<file path="config.mk">
export PLATFORM = asap7
export DESIGN_NAME = bpu_resolve_ctrl_flat
export DESIGN_NICKNAME = d
export VERILOG_FILES = /design/src/rtl/bpu_resolve_ctrl_if.sv /design/src/rtl/bpu_resolve_ctrl.sv /design/src/flat_wrapper.sv
export SDC_FILE = /design/constraint.sdc
export NUM_CORES = 1
export LEC_CHECK = 0
export ABC_CLOCK_PERIOD_IN_PS = 430
export BUFFER_PORTS_ARGS = -buffer_cell BUFx2_ASAP7_75t_R
export CAP_MARGIN = 0
export CORE_ASPECT_RATIO = 0.5
export CORE_UTILIZATION = 35
export CORNER = TC
export DETAILED_ROUTE_END_ITERATION = 6
export GPL_ROUTABILITY_DRIVEN = 0
export GPL_TIMING_DRIVEN = 1
export PLACE_DENSITY = 0.58
export SYNTH_ARGS = -nofsm -noshare
export SYNTH_HDL_FRONTEND = slang
export SYNTH_SLANG_ARGS = --single-unit
</file>
<file path="constraint.sdc">
# times in ps, capacitances in fF
create_clock -name clk -period 430 [get_ports clk]
set_input_delay 43 -clock clk [delete_from_list [all_inputs] [get_ports clk]]
set_output_delay 43 -clock clk [all_outputs]
set_load 0.5 [all_outputs]
</file>
<file path="src/rtl/bpu_resolve_ctrl_if.sv">
// Fetch/execute-facing bundle for the branch-resolution queue.
// Optional stat_hit/stat_miss counters exist only when ZCRV_BPU_STAT_EN is defined.
interface bpu_resolve_ctrl_if #(
  parameter int DEPTH = 4,
  parameter int AW    = 32
);
  localparam int CW = $clog2(DEPTH) + 1;

  logic          alloc_vld;
  logic [AW-1:0] alloc_pc;
  logic          alloc_bxx;
  logic          alloc_taken;
  logic          alloc_rdy;
  logic          res_vld;
  logic          res_taken;
  logic [AW-1:0] fix_pc;
  logic          presuccess;
  logic          prefail;
  logic          flush;
  logic [CW-1:0] count;
  logic          res_err;
`ifdef ZCRV_BPU_STAT_EN
  logic [15:0]   stat_hit;
  logic [15:0]   stat_miss;

  modport master (
    output alloc_vld, alloc_pc, alloc_bxx, alloc_taken, res_vld, res_taken,
    input  alloc_rdy, fix_pc, presuccess, prefail, flush, count, res_err,
    input  stat_hit, stat_miss
  );
  modport slave (
    input  alloc_vld, alloc_pc, alloc_bxx, alloc_taken, res_vld, res_taken,
    output alloc_rdy, fix_pc, presuccess, prefail, flush, count, res_err,
    output stat_hit, stat_miss
  );
`else
  modport master (
    output alloc_vld, alloc_pc, alloc_bxx, alloc_taken, res_vld, res_taken,
    input  alloc_rdy, fix_pc, presuccess, prefail, flush, count, res_err
  );
  modport slave (
    input  alloc_vld, alloc_pc, alloc_bxx, alloc_taken, res_vld, res_taken,
    output alloc_rdy, fix_pc, presuccess, prefail, flush, count, res_err
  );
`endif
endinterface

</file>
<file path="src/rtl/bpu_resolve_ctrl.sv">
// In-flight branch prediction queue: resolves the oldest entry, drives PHT update pulses and flush.
// Define ZCRV_BPU_STAT_EN to add saturating hit/miss counters.
module bpu_resolve_ctrl #(
  parameter int DEPTH = 4,
  parameter int AW    = 32
) (
  input logic             clk,
  input logic             rst,
  bpu_resolve_ctrl_if.slave bus
);
  localparam int PW = $clog2(DEPTH);
  localparam int CW = PW + 1;

  typedef enum logic {RUN, FLUSH} state_t;

  state_t        state, state_next;
  logic [PW-1:0] head, tail;
  logic [CW-1:0] count;
  logic [AW-1:0] fix_pc;
  logic          presuccess, prefail, flush, res_err;

  logic [AW-1:0] pc_mem    [DEPTH];
  logic          bxx_mem   [DEPTH];
  logic          taken_mem [DEPTH];

  logic rdy, enq, deq, mispredict, hit, err_set;

  always_comb begin
    state_next = state;
    rdy        = (state == RUN) && (count < CW'(DEPTH));
    deq        = 1'b0;
    mispredict = 1'b0;
    hit        = 1'b0;
    err_set    = 1'b0;
    enq        = 1'b0;
    case (state)
      RUN: begin
        if (bus.res_vld) begin
          if (count == '0) begin
            err_set = 1'b1;
          end else begin
            deq        = 1'b1;
            mispredict = bxx_mem[head] && (bus.res_taken != taken_mem[head]);
            hit        = bxx_mem[head] && (bus.res_taken == taken_mem[head]);
          end
        end
        // A mispredict empties the queue, so a same-cycle enqueue is dropped.
        enq = bus.alloc_vld && rdy && !mispredict;
        if (mispredict) state_next = FLUSH;
      end
      FLUSH: state_next = RUN;
      default: state_next = RUN;
    endcase
  end

  always_ff @(posedge clk or posedge rst) begin
    if (rst) begin
      state      <= RUN;
      head       <= '0;
      tail       <= '0;
      count      <= '0;
      fix_pc     <= '0;
      presuccess <= 1'b0;
      prefail    <= 1'b0;
      flush      <= 1'b0;
      res_err    <= 1'b0;
    end else begin
      state      <= state_next;
      presuccess <= hit;
      prefail    <= mispredict;
      flush      <= mispredict;
      if (deq)     fix_pc  <= pc_mem[head];
      if (err_set) res_err <= 1'b1;
      if (mispredict) begin
        head  <= '0;
        tail  <= '0;
        count <= '0;
      end else begin
        if (deq) head <= head + 1'b1;
        if (enq) tail <= tail + 1'b1;
        if (enq && !deq)      count <= count + 1'b1;
        else if (!enq && deq) count <= count - 1'b1;
      end
    end
  end

  // Storage holds no reset: occupancy is tracked purely by head/tail/count.
  genvar gi;
  generate
    for (gi = 0; gi < DEPTH; gi++) begin : g_entry
      always_ff @(posedge clk) begin
        if (enq && (tail == PW'(gi))) begin
          pc_mem[gi]    <= bus.alloc_pc;
          bxx_mem[gi]   <= bus.alloc_bxx;
          taken_mem[gi] <= bus.alloc_taken;
        end
      end
    end
  endgenerate

`ifdef ZCRV_BPU_STAT_EN
  logic [15:0] stat_hit, stat_miss;

  always_ff @(posedge clk or posedge rst) begin
    if (rst) begin
      stat_hit  <= '0;
      stat_miss <= '0;
    end else begin
      if (hit && (stat_hit != 16'hFFFF))         stat_hit  <= stat_hit + 16'd1;
      if (mispredict && (stat_miss != 16'hFFFF)) stat_miss <= stat_miss + 16'd1;
    end
  end

  assign bus.stat_hit  = stat_hit;
  assign bus.stat_miss = stat_miss;
`endif

  assign bus.alloc_rdy  = rdy;
  assign bus.fix_pc     = fix_pc;
  assign bus.presuccess = presuccess;
  assign bus.prefail    = prefail;
  assign bus.flush      = flush;
  assign bus.count      = count;
  assign bus.res_err    = res_err;
endmodule

</file>
<file path="src/flat_wrapper.sv">
// flat-port wrapper written by rule: the top's interface ports become plain ports
module bpu_resolve_ctrl_flat 
#(
  parameter int DEPTH = 4,
  parameter int AW    = 32
)
  (clk, rst, bus_alloc_vld, bus_alloc_pc, bus_alloc_bxx, bus_alloc_taken, bus_res_vld, bus_res_taken, bus_alloc_rdy, bus_fix_pc, bus_presuccess, bus_prefail, bus_flush, bus_count, bus_res_err);
  bpu_resolve_ctrl_if #(.DEPTH(DEPTH), .AW(AW)) bus_i ();
  input logic clk;
  input logic rst;
  input wire logic [$bits(bus_i.alloc_vld)-1:0] bus_alloc_vld;
  input wire logic [$bits(bus_i.alloc_pc)-1:0] bus_alloc_pc;
  input wire logic [$bits(bus_i.alloc_bxx)-1:0] bus_alloc_bxx;
  input wire logic [$bits(bus_i.alloc_taken)-1:0] bus_alloc_taken;
  input wire logic [$bits(bus_i.res_vld)-1:0] bus_res_vld;
  input wire logic [$bits(bus_i.res_taken)-1:0] bus_res_taken;
  output wire logic [$bits(bus_i.alloc_rdy)-1:0] bus_alloc_rdy;
  output wire logic [$bits(bus_i.fix_pc)-1:0] bus_fix_pc;
  output wire logic [$bits(bus_i.presuccess)-1:0] bus_presuccess;
  output wire logic [$bits(bus_i.prefail)-1:0] bus_prefail;
  output wire logic [$bits(bus_i.flush)-1:0] bus_flush;
  output wire logic [$bits(bus_i.count)-1:0] bus_count;
  output wire logic [$bits(bus_i.res_err)-1:0] bus_res_err;
  assign bus_i.alloc_vld = bus_alloc_vld;
  assign bus_i.alloc_pc = bus_alloc_pc;
  assign bus_i.alloc_bxx = bus_alloc_bxx;
  assign bus_i.alloc_taken = bus_alloc_taken;
  assign bus_i.res_vld = bus_res_vld;
  assign bus_i.res_taken = bus_res_taken;
  assign bus_alloc_rdy = bus_i.alloc_rdy;
  assign bus_fix_pc = bus_i.fix_pc;
  assign bus_presuccess = bus_i.presuccess;
  assign bus_prefail = bus_i.prefail;
  assign bus_flush = bus_i.flush;
  assign bus_count = bus_i.count;
  assign bus_res_err = bus_i.res_err;
  bpu_resolve_ctrl #(.DEPTH(DEPTH), .AW(AW)) u_core (.clk(clk), .rst(rst), .bus(bus_i));
endmodule
</file>
# Word-level counts from Yosys, hierarchy flattened
# Memories as Yosys holds them, arrays and structs flattened. A register that Yosys moved wholly into a read port is not among the register bits.
# Index checks and enable logic that the tools add are counted.
dict set report totals {
  mem_count 3
  register_bits 11
  ramBits 136
  elab_cells 107
  rom_bits 0
  latch_bits 0
}
dict set report op_classes {
  n_mul 0
  bitwise 1
  n_eq_ne 5
  n_reduce_logical 28
  n_addsub 4
  magnitude_cmp 1
  div_mod_pow 0
  mux 58
  n_shift 0
}
# memory words word_bits rd rd_clocked_by_memory_dff wr line
set memory_table {}
lappend memory_table {u_core.pc_mem 4 32 1 1 1 bpu_resolve_ctrl.sv:22} ;# logic [AW-1:0] pc_mem [DEPTH];
lappend memory_table {u_core.bxx_mem 4 1 1 0 1 bpu_resolve_ctrl.sv:23} ;# logic bxx_mem [DEPTH];
lappend memory_table {u_core.taken_mem 4 1 1 0 1 bpu_resolve_ctrl.sv:24} ;# logic taken_mem [DEPTH];
# op count
set ops {}
lappend ops {{32-bit 2-to-1 mux} 3}
lappend ops {{32-bit OR reduction} 3}
lappend ops {{1-bit 2-to-1 mux} 38}
lappend ops {{2-bit 2-to-1 mux} 13}
lappend ops {{1-bit logical AND} 11}
lappend ops {{3-bit 2-to-1 mux} 3}
lappend ops {{1-bit OR reduction} 6}
lappend ops {{2-bit by 1-bit adder with 2-bit output, second input constant} 2}
lappend ops {{2-bit == test, second input constant} 2}
lappend ops {{2-bit nonzero test} 2}
lappend ops {{3-bit by 1-bit adder with 3-bit output, second input constant} 1}
lappend ops {{1-bit logical NOT} 3}
lappend ops {{3-bit logical NOT} 1}
lappend ops {{3-bit less-than comparator, second input constant} 1}
lappend ops {{3-bit nonzero test} 1}
lappend ops {{3-bit by 1-bit subtractor with 3-bit output, second input constant} 1}
lappend ops {{2-bit by 1-bit == test with 1-bit output, second input constant} 1}
lappend ops {{2-bit logical NOT} 1}
lappend ops {{1-bit one-hot mux with 2 select lines} 1}
lappend ops {{1-bit == test} 1}
lappend ops {{1-bit != test} 1}
lappend ops {{1-bit inverter} 1}

# Depth between registers and ports, before layout
# Gate-level depths: netlist of the first run.
# An unclocked memory read counts as a cell.
dict set report depth {
  depth_word 16
  ltp_mapped 9
}

# Worst setup path before layout of the first run
# No wires, ideal clock.
dict set report synth_path {
  path_kind {reg-to-reg}
  start {register u_core.head[0]}
  end {memory u_core.bxx_mem[3]}
  path_stages_with_launch 10
  synth_period_minus_slack_ps 317.2
  path_slack_ps 112.8
  t_required_ps 412.0
  arrival_time_ps 299.2
  cell_sequence {DFFASRHQNx1 BUFx6f INVx1 AO21x1 AND3x1 OA31x2 BUFx12f BUFx6f OR3x1 OA21x2}
}
dict set report synth_between {
  elab_chain_len 16
}
# element line
set synth_rtl {}
lappend synth_rtl {{from (decl)} bpu_resolve_ctrl.sv:17} ;# logic [PW-1:0] head, tail;
lappend synth_rtl {{from (signal assigned)} bpu_resolve_ctrl.sv:79} ;# if (deq) head <= head + 1'b1;
lappend synth_rtl {{memory read 4 x 1 bit} --}
lappend synth_rtl {{1-bit != test} bpu_resolve_ctrl.sv:43} ;# mispredict = bxx_mem[head] && (bus.res_taken != taken_mem[head]);
lappend synth_rtl {{1-bit logical AND *} bpu_resolve_ctrl.sv:43}
lappend synth_rtl {{1-bit 2-to-1 mux *} bpu_resolve_ctrl.sv:39} ;# if (count == '0) begin
lappend synth_rtl {{1-bit 2-to-1 mux *} bpu_resolve_ctrl.sv:38} ;# if (bus.res_vld) begin
lappend synth_rtl {{1-bit 2-to-1 mux *} bpu_resolve_ctrl.sv:36} ;# case (state)
lappend synth_rtl {{1-bit logical NOT *} bpu_resolve_ctrl.sv:48} ;# enq = bus.alloc_vld && rdy && !mispredict;
lappend synth_rtl {{1-bit logical AND *} bpu_resolve_ctrl.sv:48}
lappend synth_rtl {{1-bit 2-to-1 mux *} bpu_resolve_ctrl.sv:36}
lappend synth_rtl {{1-bit logical AND} bpu_resolve_ctrl.sv:92} ;# if (enq && (tail == PW'(gi))) begin
lappend synth_rtl {{1-bit 2-to-1 mux} bpu_resolve_ctrl.sv:92}
lappend synth_rtl {{1-bit 2-to-1 mux (not written as such)} bpu_resolve_ctrl.sv:94} ;# bxx_mem[gi] <= bus.alloc_bxx;
lappend synth_rtl {{1-bit OR reduction (no source line)} --}
lappend synth_rtl {{2-bit 2-to-1 mux (no source line) / 1-bit 2-to-1 mux (equally long branches) (3 in a row)} --}
lappend synth_rtl {{to (decl)} bpu_resolve_ctrl.sv:23}
# Every way passes the cells marked *; elsewhere a longest branch is shown, timed or not. The select of a mux whose other input is x is not followed.

# Worst setup path in the final report of the first run
dict set report layout_path {
  start {register u_core.head[0]}
  end {memory u_core.pc_mem[1][20]}
}
dict set report layout_between {
  elab_chain_len 16
}
# element line
set layout_rtl {}
lappend layout_rtl {{memory read 4 x 1 bit} --}
lappend layout_rtl {{1-bit != test} bpu_resolve_ctrl.sv:43}
lappend layout_rtl {{1-bit logical AND *} bpu_resolve_ctrl.sv:43}
lappend layout_rtl {{1-bit 2-to-1 mux *} bpu_resolve_ctrl.sv:39}
lappend layout_rtl {{1-bit 2-to-1 mux *} bpu_resolve_ctrl.sv:38}
lappend layout_rtl {{1-bit 2-to-1 mux *} bpu_resolve_ctrl.sv:36}
lappend layout_rtl {{1-bit logical NOT *} bpu_resolve_ctrl.sv:48}
lappend layout_rtl {{1-bit logical AND *} bpu_resolve_ctrl.sv:48}
lappend layout_rtl {{1-bit 2-to-1 mux *} bpu_resolve_ctrl.sv:36}
lappend layout_rtl {{1-bit logical AND} bpu_resolve_ctrl.sv:92}
lappend layout_rtl {{1-bit 2-to-1 mux} bpu_resolve_ctrl.sv:92}
lappend layout_rtl {{1-bit 2-to-1 mux (not written as such)} bpu_resolve_ctrl.sv:93} ;# pc_mem[gi] <= bus.alloc_pc;
lappend layout_rtl {{32-bit OR reduction (no source line)} --}
lappend layout_rtl {{2-bit 2-to-1 mux (no source line) / 1-bit 2-to-1 mux (equally long branches) (3 in a row)} --}
lappend layout_rtl {{to (decl)} bpu_resolve_ctrl.sv:22}
# Marked as above.

==> metrics.txt, run 1 <==
status=complete, no violations; f_max=2660 MHz; Yosys cell types=30; Num CTS Buffers=17; RSZ-0062 raised after global routing=no; share of cells above drive strength 1=0.368; worst skew pair latency=around 79 ps; Avg Cell Area, Syn=approximately 0.13 um2; fin. max-slew vios=0; first-pass GRT wire length=4120 um; Max VDD drop=a little over 6 mV; HP Class=primary input to register; vias in the first global route=between 7000 and 8000; clock tree buffer depth=2; Clock transition at path regs=15 ps; final setup TNS=0 ps; Chip Width=~28 um; Setup crit end kind=register; startpoint types=register; Slew HR=0.181; nets@finish=between 1000 and 1500; core area=342 um2; synthesized flop and latch total=between 150 and 200; initial core utilization=0.358; maxcap violations=0; Final Setup Violations=0; asr flop ratio synth=0.236; area grow syn2layout=12.4%; Clock Sinks=between 150 and 200; final routed DRC violation total=0; full die area=432 um2; Multi-input gate area=about 52 um2; pwr dens=21600 nW/um2; final hold vios=0; # rows=between 40 and 50; I/O Pins=between 70 and 80; Seq/Total Area, Yosys=0.455; Clock Root Buffer=BUFx8; Reg area=approximately 56 um2; IO buf count=78; Layout Skew=between 5 and 6 ps; number of H-tree levels=4; CTS tree=done; fin util=0.402; Worst Path Max Fanout=139; Synth Warn #=1; ant diodes=0; routing usage on M3=0.151; most area-hungry cell type in the Yosys netlist=DFFHQNx1; DIE HEIGHT=~15 um; Post-Syn Area=122 um2; Overall Global Routing Usage=0.0760; most common library cells after synthesis=INVx1, OR3x1, OA21x2; Mapped Cells=964; worst-margin pin slew=262 ps; minimum clock period=376 ps; Req. time, crit path=about 500 ps; wirelength, routed=between 2000 and 3000 um; M4 Track Usage GR=0.0202; P_leak=112 nW; worst setup path category=register to register; post-route ant nets=0; vias=between 8000 and 9000; Routed WL per cell=about 2.3 um; most frequent cell after synthesis=INVx1; M2 GRT Util=0.180; DRT Pass-1 Iters=4; overflow left after global routing=0; dpl hpwl=about 1600 um; Hold-fix buffers, CTS=0; # fillers=approximately 1700; largest net degree at the start of global routing=140; grt peak-use layer=M2; synth top area cells=DFFHQNx1, OA21x2, DFFASRHQNx1; Critical Path AT=~450 ps; Synth Flop Type=DFFHQNx1; DR iter-0 viols=150; Yosys top cell area share=0.325; vias per inst=7.23; period utilisation layout=0.875
[sequential cells by signal, summed over array words and instances, names as in the netlist]
register and count:
u_core.pc_mem 128, u_core.head 2, u_core.bus.prefail 1, u_core.tail 2, u_core.bxx_mem 4, u_core.taken_mem 4
u_core.bus.fix_pc 32, u_core.bus.count 3, u_core.bus.res_err 1, u_core.bus.presuccess 1
[power by group]
part / internal, W / leakage (nW) / switching [W]
Clock: 0.000329 / 11.4 / 0.000223
Combinational: 0.000708 / 62.4 / 0.000636
Sequential: 0.000951 / 38.7 / 0.000118
[worst paths after layout]
| path | start | endpoint | slack (ps) | depth (start not counted) |
|---|---|---|---|---|
| max | u_core.head[0] | u_core.pc_mem[1][20] | 54 | 8 |
| min | bus_res_vld | u_core.bus.res_err | 3 | 3 |
| max reg2reg | u_core.head[0] | u_core.pc_mem[1][20] | 54 | 8 |
| min reg2reg | u_core.pc_mem[3][6] | u_core.pc_mem[3][6] | 67 | 2 |
| max in group asynchronous | rst | u_core.bus.fix_pc[19] | 368 | 2 |
| min in group asynchronous | rst | u_core.bus.res_err | 10 | 2 |
[layout by cell type, fill, tap and decap left out, drive strengths merged]
cell type	instances
DFFHQN	136
XNOR2	1
TIEHI	42
BUF	126
OAI22	1
OR2	2
AOI21	2
DFFASRHQN	42
NAND2	72
OA31	2
AND3	4
OR3	176
AND5	2
NOR2	8
INV	193
OR4	1
CKINVDC	1
OA211	68
AND2	5
OA21	172
AO21	8
OAI21	4
AOI22	1
NOR3	1
[cell type report]
type / count / area share
sequential: 178 / 0.405
clock buffer: 21 / 0.0463
tie: 42 / 0.0134
inverter: 183 / 0.0586
clock inverter: 11 / 0.00934
multi-input combinational: 530 / 0.378
timing repair buffer: 105 / 0.0637
tap: 121 / 0.0257
[per-layer routing]
| layer | vias to the layer above | routed length [um] |
|---|---|---|
| M6 | 0 | 0 |
| M4 | 92 | 218 |
| M3 | 425 | 1320 |
| M7 | - | 0 |
| M2 | 4786 | 1110 |
| M5 | 0 | 80 |
| M1 | 3310 | - |
[cell families (layout without fill, tap and decap cells)]
family	count (synthesis)	count (layout)	share of synthesized area
simple gates	271	271	0.198
compound gates	258	258	0.226
buf+inv	255	320	0.119
flops	178	178	0.455
other cells	1	42	0.000358
xor+xnor	1	1	0.00131
[stage by stage]
stage	std cells	cell area (um2)	power, W	worst slack, ps	hold slack (ps)
2_1_floorplan	1005	124	0.00225	113	63.8
6_report	1191	137	0.00296	53.6	2.94
4_1_cts	1189	137	0.00297	36.9	0.543
3_5_place_dp	1157	129	0.00242	39.2	66.6
3_3_place_gp	1157	129	0.00241	42.2	66.9
5_1_grt	1191	137	0.00306	16.5	0.0805
[worst max-delay path, stage by stage, from the launching register on]
cell,delay (ps)
DFFASRHQNx1,78
BUFx3,38
NAND2x1,11
OA211x2,37
OA21x2,25
OA31x2,32
BUFx24,37
OR3x1,49
OA21x2,19
[timing repair]
action	4_1_cts	5_1_grt
setup buffers	0	2
setup endpoints to repair	0	82
gates resized for setup	0	1
Power figures use the tool's default switching activity.
==> inputs of run 2 (changes only) <==
Settings changed: CELL_PAD_IN_SITES_DETAIL_PLACEMENT set to 0, CELL_PAD_IN_SITES_GLOBAL_PLACEMENT set to 1, PLACE_DENSITY 0.58 to 0.68.
==> run 2 against run 1 <==
Effect of this change:
- the run now ends with negative setup slack unresolved
- register-to-register slack worse by 59 ps
- first-iteration DRC count is 3.3% lower
- utilization is 0.20 points lower
- critical path type unchanged
- critical endpoint is now u_core.pc_mem[0][8]
- largest cell class unchanged
- largest power group unchanged
- highest routed layer unchanged
==> metrics.txt, run 2 (same netlist as run 1, synthesis figures left out) <==
Worst Path Max Fanout=104; RSZ-0062 raised after global routing=no; r2r endpoint=u_core.pc_mem[0][8]; status=finished, violations left; clock tree buffer depth=2; sequential power share=0.363; vias in the first global route=about 7700; maxcap violations=0; Reg with most FFs=u_core.pc_mem; Max VDD drop=~6.0 mV; vias=roughly 8700; post-CTS setup buffers=0; vias per inst=7.34; M3 wire len=roughly 1300 um; hold path depth=3; commonest non-fill, non-tap cells in the layout=INVx1, OR3x1, OA21x2; RR Startpoint=u_core.head[0]; fin util=0.400; Overall Global Routing Usage=0.0773; minimum clock period=about 440 ps; Chip Width=28.4 um; fin. max-slew vios=0; setup ws final=-5.61 ps; Slew HR=0.226; largest registers=u_core.pc_mem: 128 flops, u_core.bus.fix_pc: 32 flops; ant diodes=0; Overall Power=0.00295 W; commonest non-fill, non-tap cell in the layout=INVx1; startpoint types=register; worst-margin pin slew=248 ps; Clk pwr share=0.187; # rows=48; fin area=137 um2; period utilisation layout=1.01; Clock transition at path regs=about 14 ps; FF-to-FF setup slack=-6 ps; Critical Path AT=approximately 510 ps; DR WL M4=179 um; worst slack, placed=28.9 ps; CTS tree=done; reg2reg path depth=8; overflow left after global routing=0; P_int=between 0.0015 and 0.002 W; Hold-fix buffers, CTS=0; initial core utilization=0.358; HP Class=primary input to register; Comb power frac=0.449; hold path start=bus_res_vld; DR iter-0 viols=roughly 150; share of cells above drive strength 1=0.365; Setup crit end kind=register; I/O Pins=between 70 and 80; P_leak=~110 nW; first-pass GRT wire length=4160 um; wirelength, routed=approximately 2700 um; final hold vios=0; dpl hpwl=roughly 1600 um; largest net degree at the start of global routing=~110; P_sw=0.000953 W; Final Setup Violations=26; Routed M2 length=1190 um; worst skew pair latency=80 ps; worst setup path category=register to register; Num CTS Buffers=17; max FFs per register=approximately 130; final routed DRC violation total=0; violated checks=negative setup slack; DRT Pass-1 Iters=4; area grow syn2layout=11.9%; switching part of the total=0.323; full die area=approximately 430 um2; Layout Skew=7.13 ps; DIE HEIGHT=~15 um; Post-DP Area=about 130 um2; Clock Root Buffer=BUFx8; Routed WL per cell=between 2 and 2.5 um; Req. time, crit path=between 500 and 600 ps; number of H-tree levels=4; core area=between 300 and 400 um2; f_max=between 2000 and 2500 MHz; post-route ant nets=0; IO buf count=78; hold path endpoint=u_core.bus.res_err; # resized after CTS=0; pwr dens=roughly 22000 nW/um2; Clock Sinks=approximately 180; nets@finish=around 1100
-- run 2: final cells by class --
cell class / instances / area (um2)
Clock buffer: 27 / 7.07
Clock inverter: 5 / 0.408
Fill cell: 1673 / 205
Inverter: 183 / 8.03
Multi-Input combinational cell: 530 / 52.0
Sequential cell: 178 / 55.6
Tap cell: 121 / 3.53
Tie cell: 42 / 1.84
Timing Repair Buffer: 100 / 8.25
-- run 2: how the worst max path moves through the flow --
stage	from	end	slack [ps]	cells after the start
2_1_floorplan	u_core.head[0]	u_core.bxx_mem[3]	113	9
3_3_place_gp	u_core.head[0]	u_core.pc_mem[0][19]	32	7
4_1_cts	u_core.head[0]	u_core.pc_mem[0][7]	26	7
3_5_place_dp	u_core.head[0]	u_core.pc_mem[0][7]	29	7
6_report	u_core.head[0]	u_core.pc_mem[0][8]	-6	8
5_1_grt	u_core.head[0]	u_core.pc_mem[0][19]	5	8
-- run 2: metal layers --
metal / share of wire / global-route usage / vias to the layer above
M1: - / - / 3300
M2: 0.44 / 0.190 / 4848
M3: 0.47 / 0.147 / 456
M4: 0.066 / 0.0192 / 97
M5: 0.032 / 0.0223 / 0
M6: 0 / 0 / 0
M7: 0 / 0 / -
-- run 2: worst max-delay path: stages (launching register included) --
cell and delay [ps]:
DFFASRHQNx1 75, BUFx3 36, NAND2x2 12, OA211x2 37, AO21x1 30, OA31x2 56
BUFx24 52, OR3x1 53, OA21x2 19
-- run 2: per-stage QoR --
| step | setup TNS (ps) | hold WS [ps] | cells |
|---|---|---|---|
| CTS | 0 | 0.0984 | 1186 |
| floorplan | 0 | 63.8 | 1005 |
| global route | 0 | 0.320 | 1186 |
| detailed placement | 0 | 66.6 | 1154 |
| finish | -74.2 | 3.51 | 1186 |
| global placement | 0 | 66.9 | 1154 |
-- run 2: power groups by stage --
stage / Clock (W) / Combinational (W) / Sequential [W]
after global placement: 0 / 0.00132 / 0.00109
after CTS: 0.000559 / 0.00133 / 0.00107
after floorplan: 0 / 0.00118 / 0.00107
final: 0.000553 / 0.00133 / 0.00107
after global routing: 0.000575 / 0.00140 / 0.00109
after detailed placement: 0 / 0.00133 / 0.00109
==> inputs of run 3 (changes only) <==
Settings changed: CORE_UTILIZATION 35 to 48, PLACE_DENSITY 0.68 to 0.86.
==> run 3 against run 2 <==
Effect of this change:
- the run still ends with negative setup slack unresolved
- sequential power hardly changed
- die area is 25% lower
- first-iteration DRC count is 37% higher
- clock power is 6.1% higher
- utilization is 15 points higher
- worst hold slack better by 6.1 ps
- combinational power hardly changed
- via count is 1.1% lower
- final cell count is 3.0% lower
- critical endpoint is now u_core.pc_mem[3][13]
- largest cell class unchanged
==> metrics.txt, run 3 (same netlist as run 1, synthesis figures left out) <==
r2r endpoint=u_core.pc_mem[3][13]; Chip Width=24.6 um; setup ws final=-10.6 ps; Post-DP Area=approximately 130 um2; post-route ant nets=0; # resized after CTS=0; Final Non-Filler Cells=about 1200; pwr dens=roughly 22000 nW/um2; Slew HR=0.328; vias per inst=7.48; final routed DRC violation total=0; Clock Sinks=178; maxcap violations=0; P_sw=0.000958 W; Overall Global Routing Usage=0.0972; P_leak=roughly 110 nW; DIE HEIGHT=roughly 13 um; overflow left after global routing=0; status=finished, violations left; worst setup path category=register to register; Layout Skew=between 7 and 8 ps; number of H-tree levels=4; commonest non-fill, non-tap cell in the layout=INVx1; final setup TNS=-341 ps; Comb power frac=0.440; Clk pwr share=0.197; CP Capture Point=u_core.pc_mem[3][13]; worst skew pair latency=80 ps; Setup crit end kind=register; core area=between 200 and 250 um2; Req. time, crit path=~500 ps; period utilisation layout=1.02; Num CTS Buffers=17; worst slack, placed=between 20 and 30 ps; max FFs per register=128; switching part of the total=0.321; Worst Path Max Fanout=roughly 120; wirelength, routed=between 2000 and 3000 um; HP Class=primary input to register; fin util=0.546; Clock Root Buffer=BUFx8; placed insts=around 1100; minimum clock period=around 440 ps; area grow syn2layout=11.4%; dpl hpwl=1520 um; I/O Pins=79; routing usage on M3=0.192; RR Startpoint=u_core.head[1]; FF-to-FF setup slack=-11 ps; vias=8601; vias in the first global route=~7800; RSZ-0062 raised after global routing=no; ant diodes=0; commonest non-fill, non-tap cells in the layout=INVx1, OR3x1, OA21x2; DR iter-0 viols=198; M4 Track Usage GR=0.0227; Setup crit start=u_core.head[1]; Final Setup Violations=50; DRT Pass-1 Iters=3; P_int=between 0.002 and 0.0025 W; fin. max-slew vios=0; share of cells above drive strength 1=0.367; M2 GRT Util=0.232; Clock transition at path regs=roughly 14 ps; largest registers=u_core.pc_mem: 128 flops, u_core.bus.fix_pc: 32 flops; fin area=~140 um2; reg2reg path depth=7; f_max=about 2300 MHz; nets@finish=around 1100; full die area=roughly 330 um2; CTS tree=done; grt peak-use layer=M2; violated checks=negative setup slack; worst-margin pin slew=around 220 ps; largest net degree at the start of global routing=between 100 and 150; IO buf count=a little under 80; Max VDD drop=about 7.7 mV; final hold vios=0; # rows=between 40 and 50; first-pass GRT wire length=between 4000 and 5000 um; clock tree buffer depth=2; Routed WL per cell=roughly 2.2 um; startpoint types=register; sequential power share=0.362; Critical Path AT=approximately 510 ps; initial core utilization=0.490; Reg with most FFs=u_core.pc_mem
## run 3: cell types whose count changed in the layout (fill, tap and decap cells not counted)
cell	delta
BUFx2	-3
BUFx3	+2
BUFx4f	+2
INVx3	-2
INVx5	+2
BUFx10	+1
INVx6	+1
## run 3: how the worst min path moves through the flow
stage,from,to,slack [ps],cells past startpoint
after floorplan,bus_res_vld,u_core.bus.res_err,64,2
after global placement,u_core.pc_mem[1][2],u_core.pc_mem[1][2],67,2
after detailed placement,u_core.pc_mem[3][3],u_core.pc_mem[3][3],67,2
after CTS,bus_alloc_pc[2],u_core.pc_mem[3][2],5,3
after global routing,bus_alloc_pc[2],u_core.pc_mem[1][2],6,3
final,bus_alloc_pc[2],u_core.pc_mem[1][2],10,3
## run 3: cell type report
cell class / count / area (um2)
Clock buffer: 26 / 7.45
Clock inverter: 6 / 0.583
Fill cell: 1316 / 113
Inverter: 183 / 8.03
Multi-Input combinational cell: 530 / 52.0
Sequential cell: 178 / 55.6
Tap cell: 82 / 2.39
Tie cell: 42 / 1.84
Timing Repair Buffer: 103 / 8.27
## run 3: power by group through the flow
stage | logic (W) | registers [W] | clock network [W]
global placement | 0.00129 | 0.00109 | 0
finish | 0.00131 | 0.00108 | 0.000587
floorplan | 0.00118 | 0.00107 | 0
CTS | 0.00131 | 0.00108 | 0.000591
global route | 0.00138 | 0.00109 | 0.000606
detailed placement | 0.00131 | 0.00109 | 0
## run 3: per-stage QoR
| stage | total power, W | hold WS, ps |
|---|---|---|
| 3_3_place_gp | 0.00238 | 66.9 |
| 3_5_place_dp | 0.00240 | 66.9 |
| 2_1_floorplan | 0.00225 | 63.8 |
| 6_report | 0.00298 | 9.57 |
| 4_1_cts | 0.00299 | 5.19 |
| 5_1_grt | 0.00308 | 5.98 |
## run 3: what timing repair did
action | 4_1_cts | 5_1_grt
hold endpoints to repair | 1 | 0
setup buffers | 0 | 0
hold buffers | 1 | 0
## run 3: per-layer routing
metal	routed length (um)	up-vias
M7	0	-
M3	1220	455
M4	232	83
M5	79	0
M1	-	3306
M6	0	0
M2	1040	4757
## run 3: critical path: stages, from the launching register on
cell and delay, ps:
DFFASRHQNx1 84, INVx2 46, OA211x2 57, OA21x2 24, OA31x2 46, BUFx10 47, OR3x1 54, OA21x2 19
